==> src/rtl/ws_writeback_if.sv <==
// Bus bundle for ws_writeback: start/done handshake, S RAM read port and SRAM write port.
// The master modport is taken by the writeback engine, the slave modport by its environment.
interface ws_writeback_if;
  logic        WS_start;
  logic        WS_done;
  logic [1:0]  Seg_sel;
  logic [4:0]  RB;
  logic [5:0]  CB;
  logic [6:0]  S_read_address;
  logic [31:0] S_read_data;
  logic [17:0] SRAM_address;
  logic [15:0] SRAM_write_data;
  logic        SRAM_we_n;

  modport master (
    input  WS_start, Seg_sel, RB, CB, S_read_data,
    output WS_done, S_read_address, SRAM_address, SRAM_write_data, SRAM_we_n
  );

  modport slave (
    output WS_start, Seg_sel, RB, CB, S_read_data,
    input  WS_done, S_read_address, SRAM_address, SRAM_write_data, SRAM_we_n
  );
endinterface

==> src/rtl/ws_writeback.sv <==
// Writes one 8x8 S block back to SRAM as 32 packed pixel pairs (Y/U/V segment addressing).
// Optional macro WS_CLIP_EN: saturate S to 0..255 instead of truncating to S[7:0].
module ws_writeback (
  input  logic            CLOCK_50_I,
  input  logic            Reset,
  ws_writeback_if.master  ws
);

  typedef enum logic [2:0] {
    S_WS_IDLE,
    S_WS_RD_EVEN,
    S_WS_RD_ODD,
    S_WS_FLUSH,
    S_WS_DONE
  } ws_state_t;

  ws_state_t   state, next_state;
  logic        flush_cnt;
  logic [1:0]  seg_q;
  logic [4:0]  rb_q;
  logic [5:0]  cb_q;
  logic        arr_valid;
  logic [5:0]  arr_idx;
  logic [7:0]  even_q;
  logic [7:0]  pix;
  logic [7:0]  row;
  logic [7:0]  col;
  logic [17:0] base;
  logic [17:0] stride_term;
  logic [17:0] word_addr;
  logic        unused_bits;

  // NOTE: every signal written in always_comb gets a default first, so no path can infer a latch.
  always_comb begin
    next_state = state;
    case (state)
      S_WS_IDLE:    if (ws.WS_start) next_state = S_WS_RD_EVEN;
      S_WS_RD_EVEN: next_state = S_WS_RD_ODD;
      S_WS_RD_ODD:  next_state = (ws.S_read_address == 7'd63) ? S_WS_FLUSH : S_WS_RD_EVEN;
      S_WS_FLUSH:   if (flush_cnt) next_state = S_WS_DONE;
      S_WS_DONE:    next_state = S_WS_IDLE;
      default:      next_state = S_WS_IDLE;
    endcase
  end

  // NOTE: sequential state uses non-blocking assignments so all registers update from pre-edge values.
  always_ff @(posedge CLOCK_50_I or posedge Reset) begin
    if (Reset) state <= S_WS_IDLE;
    else       state <= next_state;
  end

  always_comb begin
`ifdef WS_CLIP_EN
    if (ws.S_read_data[31])          pix = 8'h00;
    else if (|ws.S_read_data[30:8])  pix = 8'hFF;
    else                             pix = ws.S_read_data[7:0];
`else
    pix = ws.S_read_data[7:0];
`endif
  end

`ifdef WS_CLIP_EN
  assign unused_bits = ws.S_read_address[6];
`else
  assign unused_bits = ^{ws.S_read_address[6], ws.S_read_data[31:8]};
`endif

  // Stride multiplies as shift-add: 160 = 128 + 32, 80 = 64 + 16.
  always_comb begin
    row = {rb_q, arr_idx[5:3]};
    col = {cb_q, arr_idx[2:1]};
    case (seg_q)
      2'd1: begin
        base        = 18'd38400;
        stride_term = {4'b0, row, 6'b0} + {6'b0, row, 4'b0};
      end
      2'd2: begin
        base        = 18'd57600;
        stride_term = {4'b0, row, 6'b0} + {6'b0, row, 4'b0};
      end
      default: begin
        base        = 18'd0;
        stride_term = {3'b0, row, 7'b0} + {5'b0, row, 5'b0};
      end
    endcase
    word_addr = base + stride_term + {10'b0, col};
  end

  always_ff @(posedge CLOCK_50_I or posedge Reset) begin
    if (Reset) begin
      seg_q              <= 2'd0;
      rb_q               <= 5'd0;
      cb_q               <= 6'd0;
      flush_cnt          <= 1'b0;
      arr_valid          <= 1'b0;
      arr_idx            <= 6'd0;
      even_q             <= 8'd0;
      ws.S_read_address  <= 7'd0;
      ws.SRAM_address    <= 18'd0;
      ws.SRAM_write_data <= 16'd0;
      ws.SRAM_we_n       <= 1'b1;
      ws.WS_done         <= 1'b0;
    end else begin
      if (state == S_WS_IDLE && ws.WS_start) begin
        seg_q             <= ws.Seg_sel;
        rb_q              <= ws.RB;
        cb_q              <= ws.CB;
        ws.S_read_address <= 7'd0;
      end else if (state == S_WS_RD_EVEN ||
                   (state == S_WS_RD_ODD && ws.S_read_address != 7'd63)) begin
        ws.S_read_address <= ws.S_read_address + 7'd1;
      end

      flush_cnt <= (state == S_WS_FLUSH) ? ~flush_cnt : 1'b0;

      // Data on S_read_data always belongs to the address presented one cycle earlier.
      arr_valid <= (state == S_WS_RD_EVEN) || (state == S_WS_RD_ODD);
      arr_idx   <= ws.S_read_address[5:0];

      if (arr_valid && !arr_idx[0]) even_q <= pix;

      if (arr_valid && arr_idx[0]) begin
        ws.SRAM_address    <= word_addr;
        ws.SRAM_write_data <= {even_q, pix};
        ws.SRAM_we_n       <= 1'b0;
      end else begin
        ws.SRAM_we_n       <= 1'b1;
      end

      ws.WS_done <= (next_state == S_WS_DONE);
    end
  end

endmodule

==> src/flat_wrapper.sv <==
// flat-port wrapper written by rule: the top's interface ports become plain ports
module ws_writeback_flat 
  (CLOCK_50_I, Reset, ws_WS_start, ws_Seg_sel, ws_RB, ws_CB, ws_S_read_data, ws_WS_done, ws_S_read_address, ws_SRAM_address, ws_SRAM_write_data, ws_SRAM_we_n);
  ws_writeback_if ws_i ();
  input  logic CLOCK_50_I;
  input  logic Reset;
  input wire logic [$bits(ws_i.WS_start)-1:0] ws_WS_start;
  input wire logic [$bits(ws_i.Seg_sel)-1:0] ws_Seg_sel;
  input wire logic [$bits(ws_i.RB)-1:0] ws_RB;
  input wire logic [$bits(ws_i.CB)-1:0] ws_CB;
  input wire logic [$bits(ws_i.S_read_data)-1:0] ws_S_read_data;
  output wire logic [$bits(ws_i.WS_done)-1:0] ws_WS_done;
  output wire logic [$bits(ws_i.S_read_address)-1:0] ws_S_read_address;
  output wire logic [$bits(ws_i.SRAM_address)-1:0] ws_SRAM_address;
  output wire logic [$bits(ws_i.SRAM_write_data)-1:0] ws_SRAM_write_data;
  output wire logic [$bits(ws_i.SRAM_we_n)-1:0] ws_SRAM_we_n;
  assign ws_i.WS_start = ws_WS_start;
  assign ws_i.Seg_sel = ws_Seg_sel;
  assign ws_i.RB = ws_RB;
  assign ws_i.CB = ws_CB;
  assign ws_i.S_read_data = ws_S_read_data;
  assign ws_WS_done = ws_i.WS_done;
  assign ws_S_read_address = ws_i.S_read_address;
  assign ws_SRAM_address = ws_i.SRAM_address;
  assign ws_SRAM_write_data = ws_i.SRAM_write_data;
  assign ws_SRAM_we_n = ws_i.SRAM_we_n;
  ws_writeback u_core (.CLOCK_50_I(CLOCK_50_I), .Reset(Reset), .ws(ws_i));
endmodule
==> config.mk <==
export PLATFORM = ihp-sg13g2
export DESIGN_NAME = ws_writeback_flat
export DESIGN_NICKNAME = d
export VERILOG_FILES = /design/src/rtl/ws_writeback_if.sv /design/src/rtl/ws_writeback.sv /design/src/flat_wrapper.sv
export SDC_FILE = /design/constraint.sdc
export NUM_CORES = 1
export LEC_CHECK = 0
export BUFFER_PORTS_ARGS = -buffer_cell sg13g2_buf_2
export CAP_MARGIN = 20
export CORE_MARGIN = 18
export CORE_UTILIZATION = 59
export CTS_CLUSTER_SIZE = 5
export DETAILED_ROUTE_END_ITERATION = 7
export GPL_ROUTABILITY_DRIVEN = 0
export PLACE_DENSITY = 0.86
export SYNTH_ARGS = -nofsm -noshare
export SYNTH_HDL_FRONTEND = slang
export SYNTH_SLANG_ARGS = --single-unit
==> constraint.sdc <==
create_clock -name CLOCK_50_I -period 4.4 [get_ports CLOCK_50_I]
set_input_delay 0.88 -clock CLOCK_50_I [delete_from_list [all_inputs] [get_ports CLOCK_50_I]]
set_output_delay 0.88 -clock CLOCK_50_I [all_outputs]
set_load 0.02 [all_outputs]
==> results.md, run 1 <==
* Status: finished with violations
* Failing checks: fanout limit
* Area share of and/or/nand/nor cells after synthesis at between 10% and 20%
* Crit Path Max Fanout at 8
* Total wire length at 12.5 mm
* Die ar. at 21900 um2
* Row count at 29
* Min-delay worst type: reg2reg
* Unrepaired setup endpoints after global routing: false
* CTS tree: built
* Syn Inst Count at approximately 440
* CP max-delay cell: a221oi_1
* Die X at 148 um
* First DRT Iteration DRCs at between 150 and 200
* Max-cap viol count at 0
* DP HPWL at a little under 10 mm
* CP dominant cell by count: a221oi_1
* Top-area cell type share of the netlist area at 48.5%
* NumNets Final at 570
* Count leader, synth: dfrbpq_1
* Pins Over Slew Limit at 0
* Max clock buf depth at 2
* Largest net degree at the start of global routing at 17
* Fill cells at ~590
* Port Buffer Count at 65
* Tap cells at 0
* # clock sinks at 73
* Initial antenna violation count at 0
* Clock Skews at 0.00646 ns
* Post-CTS sizing at 0
* Pre-CTS setup slack at around 1.8 ns
* Max frequency at 380 MHz
* DRT antenna net count at 0
* DRT Pass-1 Iters at 4
* XOR/XNOR Fraction of Synth Area at 4.13%
* Crit end category: flip-flop
* Synth top area cells: dfrbpq_1 48%, mux2_1 9.6%, o21ai_1 6.5%
* Syn_nets at 487
* CP cell instances: buf_1 > xor2_1 > mux2_1 > a221oi_1 > nand3_1 > nand4_1 > a221oi_1 > buf_1 > and3_1 > a221oi_1 > nor4_1
* Post-layout worst setup margin at around 1.8 ns
* Dominant synthesized flop cell: dfrbpq_1
* Postcts setup bufs at 0
* Layout cell share with drive strength beyond 1 at 15.7%
* Final setup viols at 0
* Rel. slew slack at between 80% and 90%
* Multi-input combinational cell area at 3240 um2
* Worst Path Arrival at 2.82 ns
* # IOs at 91
* Distinct cell type count after synthesis at 32
* Area of the mapped netlist at 7380 um2
* TNS Setup at 0 ns
* Flop and latch count out of synthesis at 73
* CP Launch Type: flip-flop
* Number of global-route vias before repair at ~3400
* Max-fanout violation count at 1
* GRT Util Overall at about 8%
* CTS Buf Count at 17
* Final hold slack at 0.241 ns
* Top cell type by total area after synthesis: dfrbpq_1
* Final min period at 2.63 ns
* Clock transition at path regs at 0.03 ns
* Post-synthesis compound-gate area fraction at 14.2%
* Vias per inst at 6.33
* Fin cells at 527
* Worst slew pin tran at between 0.4 and 0.5 ns
* Hold_buf cts at 0
* Worst EP required at 4.59 ns
* Ys Warns at 1
* GRT overflow at 0
* Root Buffer: buf_4
* Largest family of logic cells by synthesized area: simple AND/OR/NAND/NOR gates
* Top cells by count, synth: 73 x dfrbpq_1, 53 x o21ai_1, 44 x nand2_1
* Number of H-tree levels at 4
* First-pass GRT wire length at between 20 and 25 mm
* Critical path type: reg2reg
* Die height at approximately 150 um
* # placed instances at approximately 500
* Hold Violations, Final at 0
* Mean Syn Cell Area at approximately 17 um2
* Initial Util at 60.4%
* Max incr delay on CP at 0.45 ns
* N_diodes at 0
* Drt wl/cell at between 20 and 25 um
* Clock Latency Late Sink at 0.33 ns
* Core area at 12200 um2
* Multiplexer share of the synthesized area at a little under a tenth
* Via Count at ~3300
* DRC viols at 0
* Register area share after synthesis at 48.5%
* Final Cycle Share at 59.9%
* Reg area at 3580 um2
* Synth-to-layout area growth at 11.7%
final timing paths:
| path | startpoint | end | slack (ns) | cells after the start |
|---|---|---|---|---|
| max | u_core.seg_q[0]$_DFFE_PP0P_ | u_core.ws.SRAM_address[14]$_DFFE_PP0P_ | 1.77 | 11 |
| min reg2reg | u_core.ws.S_read_address[3]$_DFFE_PP0P_ | u_core.arr_idx[3]$_DFF_PP0_ | 0.24 | 0 |
| max reg2reg | u_core.seg_q[0]$_DFFE_PP0P_ | u_core.ws.SRAM_address[14]$_DFFE_PP0P_ | 1.77 | 11 |
| min in group asynchronous | Reset | u_core.cb_q[0]$_DFFE_PP0P_ | 0.87 | 2 |
| max in group asynchronous | Reset | u_core.ws.SRAM_address[12]$_DFFE_PP0P_ | 2.66 | 6 |
| min | u_core.ws.S_read_address[3]$_DFFE_PP0P_ | u_core.arr_idx[3]$_DFF_PP0_ | 0.24 | 0 |
final cells by class:
type | instances | area share (%)
sequential | 73 | 43.4
multi-input combinational | 302 | 39.2
timing repair buffer | 102 | 10.4
clock buffer | 17 | 4.75
inverter | 25 | 1.65
clock inverter | 7 | 0.462
tie | 1 | 0.0880
cells by family (layout without fill, tap and decap cells):
group,after synthesis,in the layout
multiplexers,39,39
XOR/XNOR,21,21
flip-flops,73,73
AND/OR/NAND/NOR,136,136
other,1,1
buffers and inverters,63,151
AO/OA/AOI/OAI,106,106
worst max-delay path, delay by kind of cell, from the launching register on:
family / cells / cell delay, ns
xor gates and xnor gates: 1 / 0.33
AOI/OAI and AO/OA: 3 / 0.66
buffers and inverters: 2 / 0.42
and+or+nand+nor: 4 / 0.64
DFF: 1 / 0.25
muxes: 1 / 0.21
flip-flops by register name (all words and copies together) (netlist names):
| register | cells |
|---|---|
| u_core.flush_cnt | 1 |
| u_core.ws.SRAM_write_data | 16 |
| u_core.state | 2 |
| u_core.ws.SRAM_address | 17 |
| u_core.rb_q | 5 |
| u_core.arr_valid | 1 |
| u_core.ws.SRAM_we_n | 1 |
| u_core.ws.S_read_address | 7 |
| u_core.ws.WS_done | 1 |
| u_core.even_q | 8 |
| u_core.arr_idx | 6 |
| u_core.cb_q | 6 |
| u_core.seg_q | 2 |
stage by stage:
step	utilization (%)	area (um2)
after CTS	67.5	8240
after global placement	64.0	7810
final	67.5	8240
after detailed placement	64.0	7810
after floorplan	-	7380
after global routing	67.5	8240
metal layers:
metal   wire [um]  global-route usage (%)  up-vias
Metal3       5370                    12.3       63
Metal5          0                       0        -
Metal2       6860                    20.9     1534
Metal1          -                       -     1738
Metal4        252                       0        0
cell usage in the layout, fill, tap and decap left out, types with 3 or more instances in the layout:
cell	count
a221oi_1	7
buf_8	16
nor2_1	30
o21ai_1	53
a22oi_1	9
nand2b_1	4
buf_2	65
nand3_1	17
buf_1	37
nand4_1	5
nand2_1	44
and4_1	4
nor4_1	3
a21o_1	9
a21oi_1	28
inv_1	32
or2_1	3
dfrbpq_1	73
and2_1	3
mux2_1	39
xor2_1	8
nor3_1	14
xnor2_1	13
Power of run 1 is not shown: default switching activity piles up to over one toggle a cycle in this logic, so the estimate is an artifact.
==> run 2, diff against run 1 <==
--- a/config.mk
+++ b/config.mk
@@ -8,11 +8,11 @@
 export BUFFER_PORTS_ARGS = -buffer_cell sg13g2_buf_2
 export CAP_MARGIN = 20
 export CORE_MARGIN = 18
-export CORE_UTILIZATION = 59
+export CORE_UTILIZATION = 56
 export CTS_CLUSTER_SIZE = 5
 export DETAILED_ROUTE_END_ITERATION = 7
 export GPL_ROUTABILITY_DRIVEN = 0
-export PLACE_DENSITY = 0.86
+export PLACE_DENSITY = 0.82
 export SYNTH_ARGS = -nofsm -noshare
 export SYNTH_HDL_FRONTEND = slang
 export SYNTH_SLANG_ARGS = --single-unit
==> constraint.sdc (replaced) <==
create_clock -name CLOCK_50_I -period 2.5 [get_ports CLOCK_50_I]
set_input_delay 0.5 -clock CLOCK_50_I [delete_from_list [all_inputs] [get_ports CLOCK_50_I]]
set_output_delay 0.5 -clock CLOCK_50_I [all_outputs]
set_load 0.02 [all_outputs]
==> run 2 against run 1 <==
The flow still finishes with violations (fanout limit). Clock-buffer cell count did not move. Setup slack lost 1.4 ns. Die area is 4.0% higher. Flip-flop and latch count did not move. Register-to-register slack got worse by 1.4 ns. Routed wire length up 3.2%. Hold slack got worse by 0.0056 ns. Cell area up 1.0%. Final cell count is 2.1% higher. Largest cell class unchanged. Highest routed layer unchanged.
==> results.md, run 2 (synthesis gave the netlist of run 1 again) <==
* Status: finished with violations
* Failing checks: fanout limit
* Tap cells at 0 (unchanged)
* Most common cell after layout, fill and taps aside: dfrbpq_1
* DRT Pass-1 Iters at 4 (unchanged)
* Crit end category: flip-flop
* Port Buffer Count at 65 (unchanged)
* Max clock buf depth at 2 (unchanged)
* NumNets Final at 581 (+1.9%)
* Unrepaired setup endpoints after global routing: false
* Hold path startpoint: u_core.ws.S_read_address[5]$_DFFE_PP0P_
* Worst hold path cell count at 0 (unchanged)
* CTS Buf Count at 17 (unchanged)
* Number of H-tree levels at 4 (unchanged)
* Via Count at 3387 (+1.6%)
* CP top delay family: XOR/XNOR gates
* Final Cycle Share at 84.8% (+25 points)
* Root Buffer: buf_4
* Worst slew pin tran at 0.503 ns (+0.0547 ns)
* Hold_buf cts at 0 (unchanged)
* DRT antenna net count at 0 (unchanged)
* # IOs at 91 (unchanged)
* Initial Util at 57.0% (-3.5 points)
* Row count at 30 (+3.4%)
* Max incr delay on CP at 0.31 ns (-0.14 ns)
* Cells on worst reg2reg path at 11 (unchanged)
* First-pass GRT wire length at 21.2 mm (+3.0%)
* Largest registers: u_core.ws.SRAM_address: 17 flops, u_core.ws.SRAM_write_data: 16 flops, u_core.even_q: 8 flops
* Final setup viols at 0 (unchanged)
* Post-CTS sizing at 0 (unchanged)
* GRT overflow at 0 (unchanged)
* R2R Path End: u_core.ws.SRAM_address[12]$_DFFE_PP0P_
* Hold Violations, Final at 0 (unchanged)
* Rel. slew slack at 79.9% (-2.2 points)
* Synth-to-layout area growth at 12.8%
* Max-cap viol count at 0 (unchanged)
* Critical path type: reg2reg
* Hold-critical path endpoint: u_core.arr_idx[5]$_DFF_PP0_
* Die height at 151 um (+2.0%)
* DP HPWL at 9.84 mm (+0.14%)
* Clock transition at path regs at 0.03 ns (about the same)
* Metal4 WL at 306 um (+21%)
* DRC viols at 0 (unchanged)
* Final min period at 2.12 ns (-0.514 ns)
* WP buf/inv at 2 (unchanged)
* CP cell instances: xor2_1 > mux2_1 > a221oi_1 > nand3_1 > nand4_1 > a221oi_1 > buf_2 > buf_1 > xnor2_1 > mux2_1 > a22oi_1
* Max FFs per register at 17 (unchanged)
* R2R setup slack at 0.38 ns (-1.39 ns)
* Worst Path Arrival at 2.32 ns (-0.50 ns)
* Core area at 13000 um2 (+6.1%)
* Max-fanout violation count at 1 (unchanged)
* N_diodes at 0 (unchanged)
* Pins Over Slew Limit at 0 (unchanged)
* Drt wl/cell at 23.9 um (+1.0%)
* Layout cell share with drive strength beyond 1 at 15.8% (+0.050 points)
* Vias per inst at 6.30 (-0.52%)
* DRT Metal2 WL at 7.02 mm (+2.3%)
* Clock Latency Late Sink at 0.33 ns (about the same)
* Number of global-route vias before repair at 3405 (+0.059%)
* CP max-delay cell: xor2_1
* Largest net degree at the start of global routing at 17 (unchanged)
* Total wire length at 12.9 mm (+3.2%)
* Crit Path Max Fanout at 7 (-1)
* CP Launch Type: flip-flop
* Reg2reg start: u_core.seg_q[0]$_DFFE_PP0P_
* Max frequency at 472 MHz (+24%)
* Die X at 151 um (+2.0%)
* # clock sinks at 73 (unchanged)
* Routed wl Metal3 at 5.56 mm (+3.4%)
* Worst EP required at 2.70 ns (-1.89 ns)
* CTS tree: built
* Min-delay worst type: reg2reg
* Initial antenna violation count at 0 (unchanged)
* TNS Setup at 0 ns (unchanged)
* Die ar. at 22700 um2 (+4.0%)
* GRT Util Overall at 8.03% (-0.018 points)
* Most frequent cells in the layout: 73 x dfrbpq_1, 67 x buf_2, 53 x o21ai_1, 46 x buf_1, 44 x nand2_1
* First DRT Iteration DRCs at 284 (+44%)
* Most flops, register: u_core.ws.SRAM_address
* Clock Skews at 0.00398 ns (-0.00248 ns)
==> run 2: cell types whose count changed in the layout (fill, tap and decap cells not counted) <==
cell and delta:
buf_1 +9, buf_2 +2
==> run 2: stage by stage <==
| stage | hold slack (ns) | util (%) | instances | setup WS, ns | area, um2 |
|---|---|---|---|---|---|
| finish | 0.236 | 64.3 | 538 | 0.380 | 8330 |
| global route | 0.249 | 64.3 | 538 | 0.165 | 8330 |
| CTS | 0.236 | 64.1 | 535 | 0.247 | 8300 |
| detailed placement | 0.227 | 60.8 | 511 | 0.251 | 7870 |
| global placement | 0.228 | 60.8 | 511 | 0.309 | 7870 |
| floorplan | 0.258 | - | 439 | 0.521 | 7380 |
==> run 2: area by class of cell <==
type,count,area (um2)
inverters,25,136
clock buffers,17,392
repair buffers,113,942
tie cells,1,7.26
multi-input cells,302,3240
fillers,655,4630
flip-flops and latches,73,3580
clock inverters,7,38.1
==> run 2: repair_timing <==
action,4_1_cts,5_1_grt
setup buffers,0,3
hold endpoints to repair,0,0
setup endpoints to repair,0,1
==> run 2: worst max path at each step <==
| stage | slack, ns | start | cells after the start | to |
|---|---|---|---|---|
| finish | 0.38 | u_core.seg_q[0]$_DFFE_PP0P_ | 11 | u_core.ws.SRAM_address[12]$_DFFE_PP0P_ |
| global route | 0.16 | u_core.seg_q[0]$_DFFE_PP0P_ | 11 | u_core.ws.SRAM_address[14]$_DFFE_PP0P_ |
| CTS | 0.25 | u_core.seg_q[0]$_DFFE_PP0P_ | 10 | u_core.ws.SRAM_address[14]$_DFFE_PP0P_ |
| detailed placement | 0.25 | u_core.seg_q[0]$_DFFE_PP0P_ | 10 | u_core.ws.SRAM_address[14]$_DFFE_PP0P_ |
| global placement | 0.31 | u_core.seg_q[0]$_DFFE_PP0P_ | 10 | u_core.ws.SRAM_address[14]$_DFFE_PP0P_ |
| floorplan | 0.52 | Reset | 1 | u_core.arr_idx[0]$_DFF_PP0_ |
==> run 2: metal layers <==
metal	global-route usage (%)	share of wire, %
Metal2	20.7	54
Metal3	12.3	43
Metal4	0	2.4
Metal5	0	0
==> run 2: worst register-to-register path, delay by kind of cell, from the launching register on <==
family / cells / stage delay [ns]
xor+xnor: 2 / 0.41
mux: 2 / 0.40
compound gates: 3 / 0.38
simple gates: 2 / 0.33
flops: 1 / 0.26
buf+inv: 2 / 0.23
Power of run 2 is left out for the same reason.
==> run 3, diff against run 2 <==
--- a/config.mk
+++ b/config.mk
@@ -5,14 +5,15 @@
 export SDC_FILE = /design/constraint.sdc
 export NUM_CORES = 1
 export LEC_CHECK = 0
+export ABC_AREA = 1
 export BUFFER_PORTS_ARGS = -buffer_cell sg13g2_buf_2
 export CAP_MARGIN = 20
 export CORE_MARGIN = 18
-export CORE_UTILIZATION = 56
+export CORE_UTILIZATION = 49
 export CTS_CLUSTER_SIZE = 5
 export DETAILED_ROUTE_END_ITERATION = 7
 export GPL_ROUTABILITY_DRIVEN = 0
-export PLACE_DENSITY = 0.82
+export PLACE_DENSITY = 0.78
 export SYNTH_ARGS = -nofsm -noshare
 export SYNTH_HDL_FRONTEND = slang
 export SYNTH_SLANG_ARGS = --single-unit
==> constraint.sdc (replaced) <==
create_clock -name CLOCK_50_I -period 1.9 [get_ports CLOCK_50_I]
set_input_delay 0.38 -clock CLOCK_50_I [delete_from_list [all_inputs] [get_ports CLOCK_50_I]]
set_output_delay 0.38 -clock CLOCK_50_I [all_outputs]
set_load 0.02 [all_outputs]
==> run 3 against run 2 <==
The run still ends with fanout limit unresolved. Non-clock buffer count down 11. Hold slack lost 0.024 ns. Synthesized cell count shrank 14%. Register-to-register slack worse by 0.26 ns. Fmax is 19% higher. Synthesized area decreased by 13%. Critical path type unchanged.
==> results.md, run 3 <==
* First-pass GRT wire length at 16.3 mm (-23%)
* Die X at 150 um (-0.38%)
* NumNets Final at 535 (-7.9%)
* Max incr delay on CP at 0.23 ns (-0.08 ns)
* Hold path startpoint: ws_CB[0]
* Crit path from: u_core.seg_q[0]$_DFFE_PP0P_
* Root Buffer: buf_4
* Syn_nets at 425 (-13%)
* CP top delay family: simple AND/OR/NAND/NOR gates
* DP HPWL at 7.96 mm (-19%)
* P_sw at approximately 0.00046 W
* Top cells by count, synth: 73 x dfrbpq_1, 63 x nand2_1, 39 x inv_1
* Total wire length at 10.2 mm (-21%)
* Clock transition at path regs at 0.03 ns (about the same)
* Internal at 0.00271 W
* Distinct cell type count after synthesis at 26 (-19%)
* CTS Buf Count at 17 (unchanged)
* Max-fanout violation count at 1 (unchanged)
* Critical path type: reg2reg
* Number of H-tree levels at 4 (unchanged)
* Reg area at 3580 um2 (+0.15%)
* WP buf/inv at 1 (-1)
* # clock sinks at 73 (unchanged)
* Largest net degree at the start of global routing at 17 (unchanged)
* N_diodes at 0 (unchanged)
* Clock Skews at 0.00393 ns (-0.0000539 ns)
* Status: finished with violations
* DRC viols at 0 (unchanged)
* Final core utilization at 60.9% (-3.4 points)
* Layout cell share with drive strength beyond 1 at 25.2% (+9.4 points)
* Worst EP required at 2.11 ns (-0.59 ns)
* Fill cells at 668 (+2.0%)
* Sw Ratio at 14.5%
* Rel. slew slack at 88.6% (+8.7 points)
* Crit. path cell count at 19 (+8)
* Reg2reg start: u_core.seg_q[0]$_DFFE_PP0P_
* Sequential share of power at 64.4%
* Synth top area cells: dfrbpq_1 56%, nand2_1 7.2%, o21ai_1 5.1%
* Fin cells at 492 (-8.6%)
* CP max-delay cell: dfrbpq_1
* Ys Warns at 1 (unchanged)
* Worst slew pin tran at 0.285 ns (-0.219 ns)
* Drt wl/cell at 20.7 um (-14%)
* Die height at 150 um (-0.38%)
* Multi-input combinational cell area at 2460 um2 (-24%)
* Pins Over Slew Limit at 0 (unchanged)
* Hold_buf cts at 0 (unchanged)
* Crit end category: flip-flop
* Most common cell after layout, fill and taps aside: dfrbpq_1
* Final Cycle Share at 93.5% (+8.7 points)
* Max clock buf depth at 2 (unchanged)
* # placed instances at 459 (-10%)
* Mean Syn Cell Area at 17.0 um2 (+0.87%)
* Top-area cell type share of the netlist area at 55.9% (+7.5 points)
* Register area share after synthesis at 55.9% (+7.5 points)
* Max-cap viol count at 0 (unchanged)
* P_leak at 349 nW
* Final min period at 1.78 ns (-0.344 ns)
* Synth-to-layout area growth at 18.8%
* Top cell type by total area after synthesis: dfrbpq_1
* Via Count at 2712 (-20%)
* Combinational Power Share at 2.5%
* DRT antenna net count at 0 (unchanged)
* CTS tree: built
* Cell Area, Placed at 7060 um2 (-10%)
* First DRT Iteration DRCs at 144 (-49%)
* Final setup viols at 0 (unchanged)
* Worst Path Arrival at 1.99 ns (-0.33 ns)
* Dominant synthesized flop cell: dfrbpq_1
* CP cell instances: inv_4 > nand2_2 > nand2_2 > nand2_1 > nand2_1 > nand2_1 > nand2_2 > o21ai_1 > nand2_1 > nand2_2 > nand2_2 > nand2_2 > nand3_1 > nand2_2 > nand3_1 > nand2_2 > nand3_1 > nand3_1 > nand2_1
* Max FFs per register at 17 (unchanged)
* # IOs at 91 (unchanged)
* Vias per inst at 5.51 (-12%)
* Area of the mapped netlist at 6390 um2 (-13%)
* Fin area at 7590 um2 (-8.8%)
* Worst hold path cell count at 3 (+3)
* Flop and latch count out of synthesis at 73 (unchanged)
* Max frequency at 563 MHz (+19%)
* Cells on worst reg2reg path at 19 (+8)
* Most flops, register: u_core.ws.SRAM_address
* Most frequent cells in the layout: 70 x dfrbpq_1, 66 x buf_2, 60 x nand2_1, 46 x inv_1
* GRT overflow at 0 (unchanged)
* Crit Path Max Fanout at 5 (-2)
* Clock Latency Late Sink at 0.33 ns (about the same)
* Number of global-route vias before repair at 2789 (-18%)
* Count leader, synth: dfrbpq_1
* Die ar. at 22600 um2 (-0.76%)
* CP dominant cell by count: nand2_2
* Row count at 29 (-3.3%)
* Port Buffer Count at 65 (unchanged)
* Min-delay worst type: in2reg
* Syn Inst Count at 377 (-14%)
* Initial antenna violation count at 0 (unchanged)
* Tap cells at 0 (unchanged)
* Largest registers: u_core.ws.SRAM_address: 17 flops, u_core.ws.SRAM_write_data: 16 flops, u_core.even_q: 8 flops
* GRT Util Overall at 6.52% (-1.5 points)
* Power Total at 0.00317 W
* Power Density at 417 nW/um2
* DRT Pass-1 Iters at 4 (unchanged)
* Hold Violations, Final at 0 (unchanged)
* CP Launch Type: flip-flop
* Peak VDD IR at between 7000 and 8000 uV
* Failing checks: fanout limit
* Clk pwr share at 33.2%
* Core area at 12500 um2 (-3.7%)
* Initial Util at 51.3% (-5.7 points)
-- run 3: cell types whose count changed in the layout (fill, tap and decap cells not counted), moves of 9 or more --
cell,delta
buf_1,-10
o21ai_1,-17
a21oi_1,-9
inv_1,+14
nand2_1,+16
nand2_2,+24
mux2_1,-23
nor3_1,-11
-- run 3: kinds of logic after synthesis --
logic type                Yosys count  synth area share [%]
and+or+nand+nor                   149                  19.4
DFF                                73                  55.9
AOI/OAI and AO/OA                  63                  9.37
buffers and inverters              54                  5.90
xor gates and xnor gates           21                  4.77
muxes                              16                  4.54
other                               1                 0.114
-- run 3: worst reg2reg max path: stages (launching register included) --
cell      delay (ns)
dfrbpq_1        0.23
inv_4           0.05
nand2_2         0.07
nand2_2         0.10
nand2_1         0.06
nand2_1         0.06
nand2_1         0.05
nand2_2         0.06
o21ai_1         0.14
nand2_1         0.09
nand2_2         0.07
nand2_2         0.06
nand2_2         0.04
nand3_1         0.11
nand2_2         0.06
nand3_1         0.15
nand2_2         0.07
nand3_1         0.09
nand3_1         0.06
nand2_1         0.04
-- run 3: per-layer routing --
layer / track usage [%] / up-vias / routed length (um)
Metal2: 15.7 / 1190 / 5490
Metal1: - / 1496 / -
Metal4: 0 / 0 / 89
Metal3: 10.9 / 26 / 4600
Metal5: 0 / - / 0
-- run 3: power by group through the flow --
stage               clock [W]  sequential, W  combinational, W
global placement            0        0.00206         0.0000779
detailed placement          0        0.00206         0.0000796
floorplan                   0        0.00207         0.0000287
global route          0.00114        0.00204         0.0000873
CTS                   0.00107        0.00204         0.0000800
finish                0.00105        0.00204         0.0000786
-- run 3: area by class of cell --
| class | instances | share of cell area (%) |
|---|---|---|
| clock inverters | 7 | 0.502 |
| clock buffers | 17 | 5.16 |
| tie cells | 1 | 0.0956 |
| flip-flops and latches | 73 | 47.2 |
| repair buffers | 102 | 11.3 |
| multi-input cells | 249 | 32.5 |
| inverters | 43 | 3.27 |
-- run 3: path summary, 6_finish.rpt --
path,slack (ns),endpoint
max,0.12,u_core.ws.SRAM_address[14]$_DFFE_PP0P_
min,0.21,u_core.cb_q[0]$_DFFE_PP0P_
max reg2reg,0.12,u_core.ws.SRAM_address[14]$_DFFE_PP0P_
min reg2reg,0.22,u_core.arr_idx[4]$_DFF_PP0_
max in group asynchronous,1.04,u_core.ws.SRAM_address[13]$_DFFE_PP0P_
min in group asynchronous,0.32,u_core.cb_q[0]$_DFFE_PP0P_
-- run 3: timing repair --
item	4_1_cts	5_1_grt
endpoints found under the setup margin	0	4
gates resized for setup	0	11
setup buffers	0	9
-- run 3: through the flow --
step	TNS (ns)	setup slack [ns]	hold WS, ns
after floorplan	0	0.0410	0.248
after global placement	0	0.127	0.212
after detailed placement	0	0.0464	0.216
after CTS	0	0.0359	0.196
after global routing	-0.0412	-0.0412	0.190
final	0	0.124	0.212
Power figures use the tool's default switching activity.
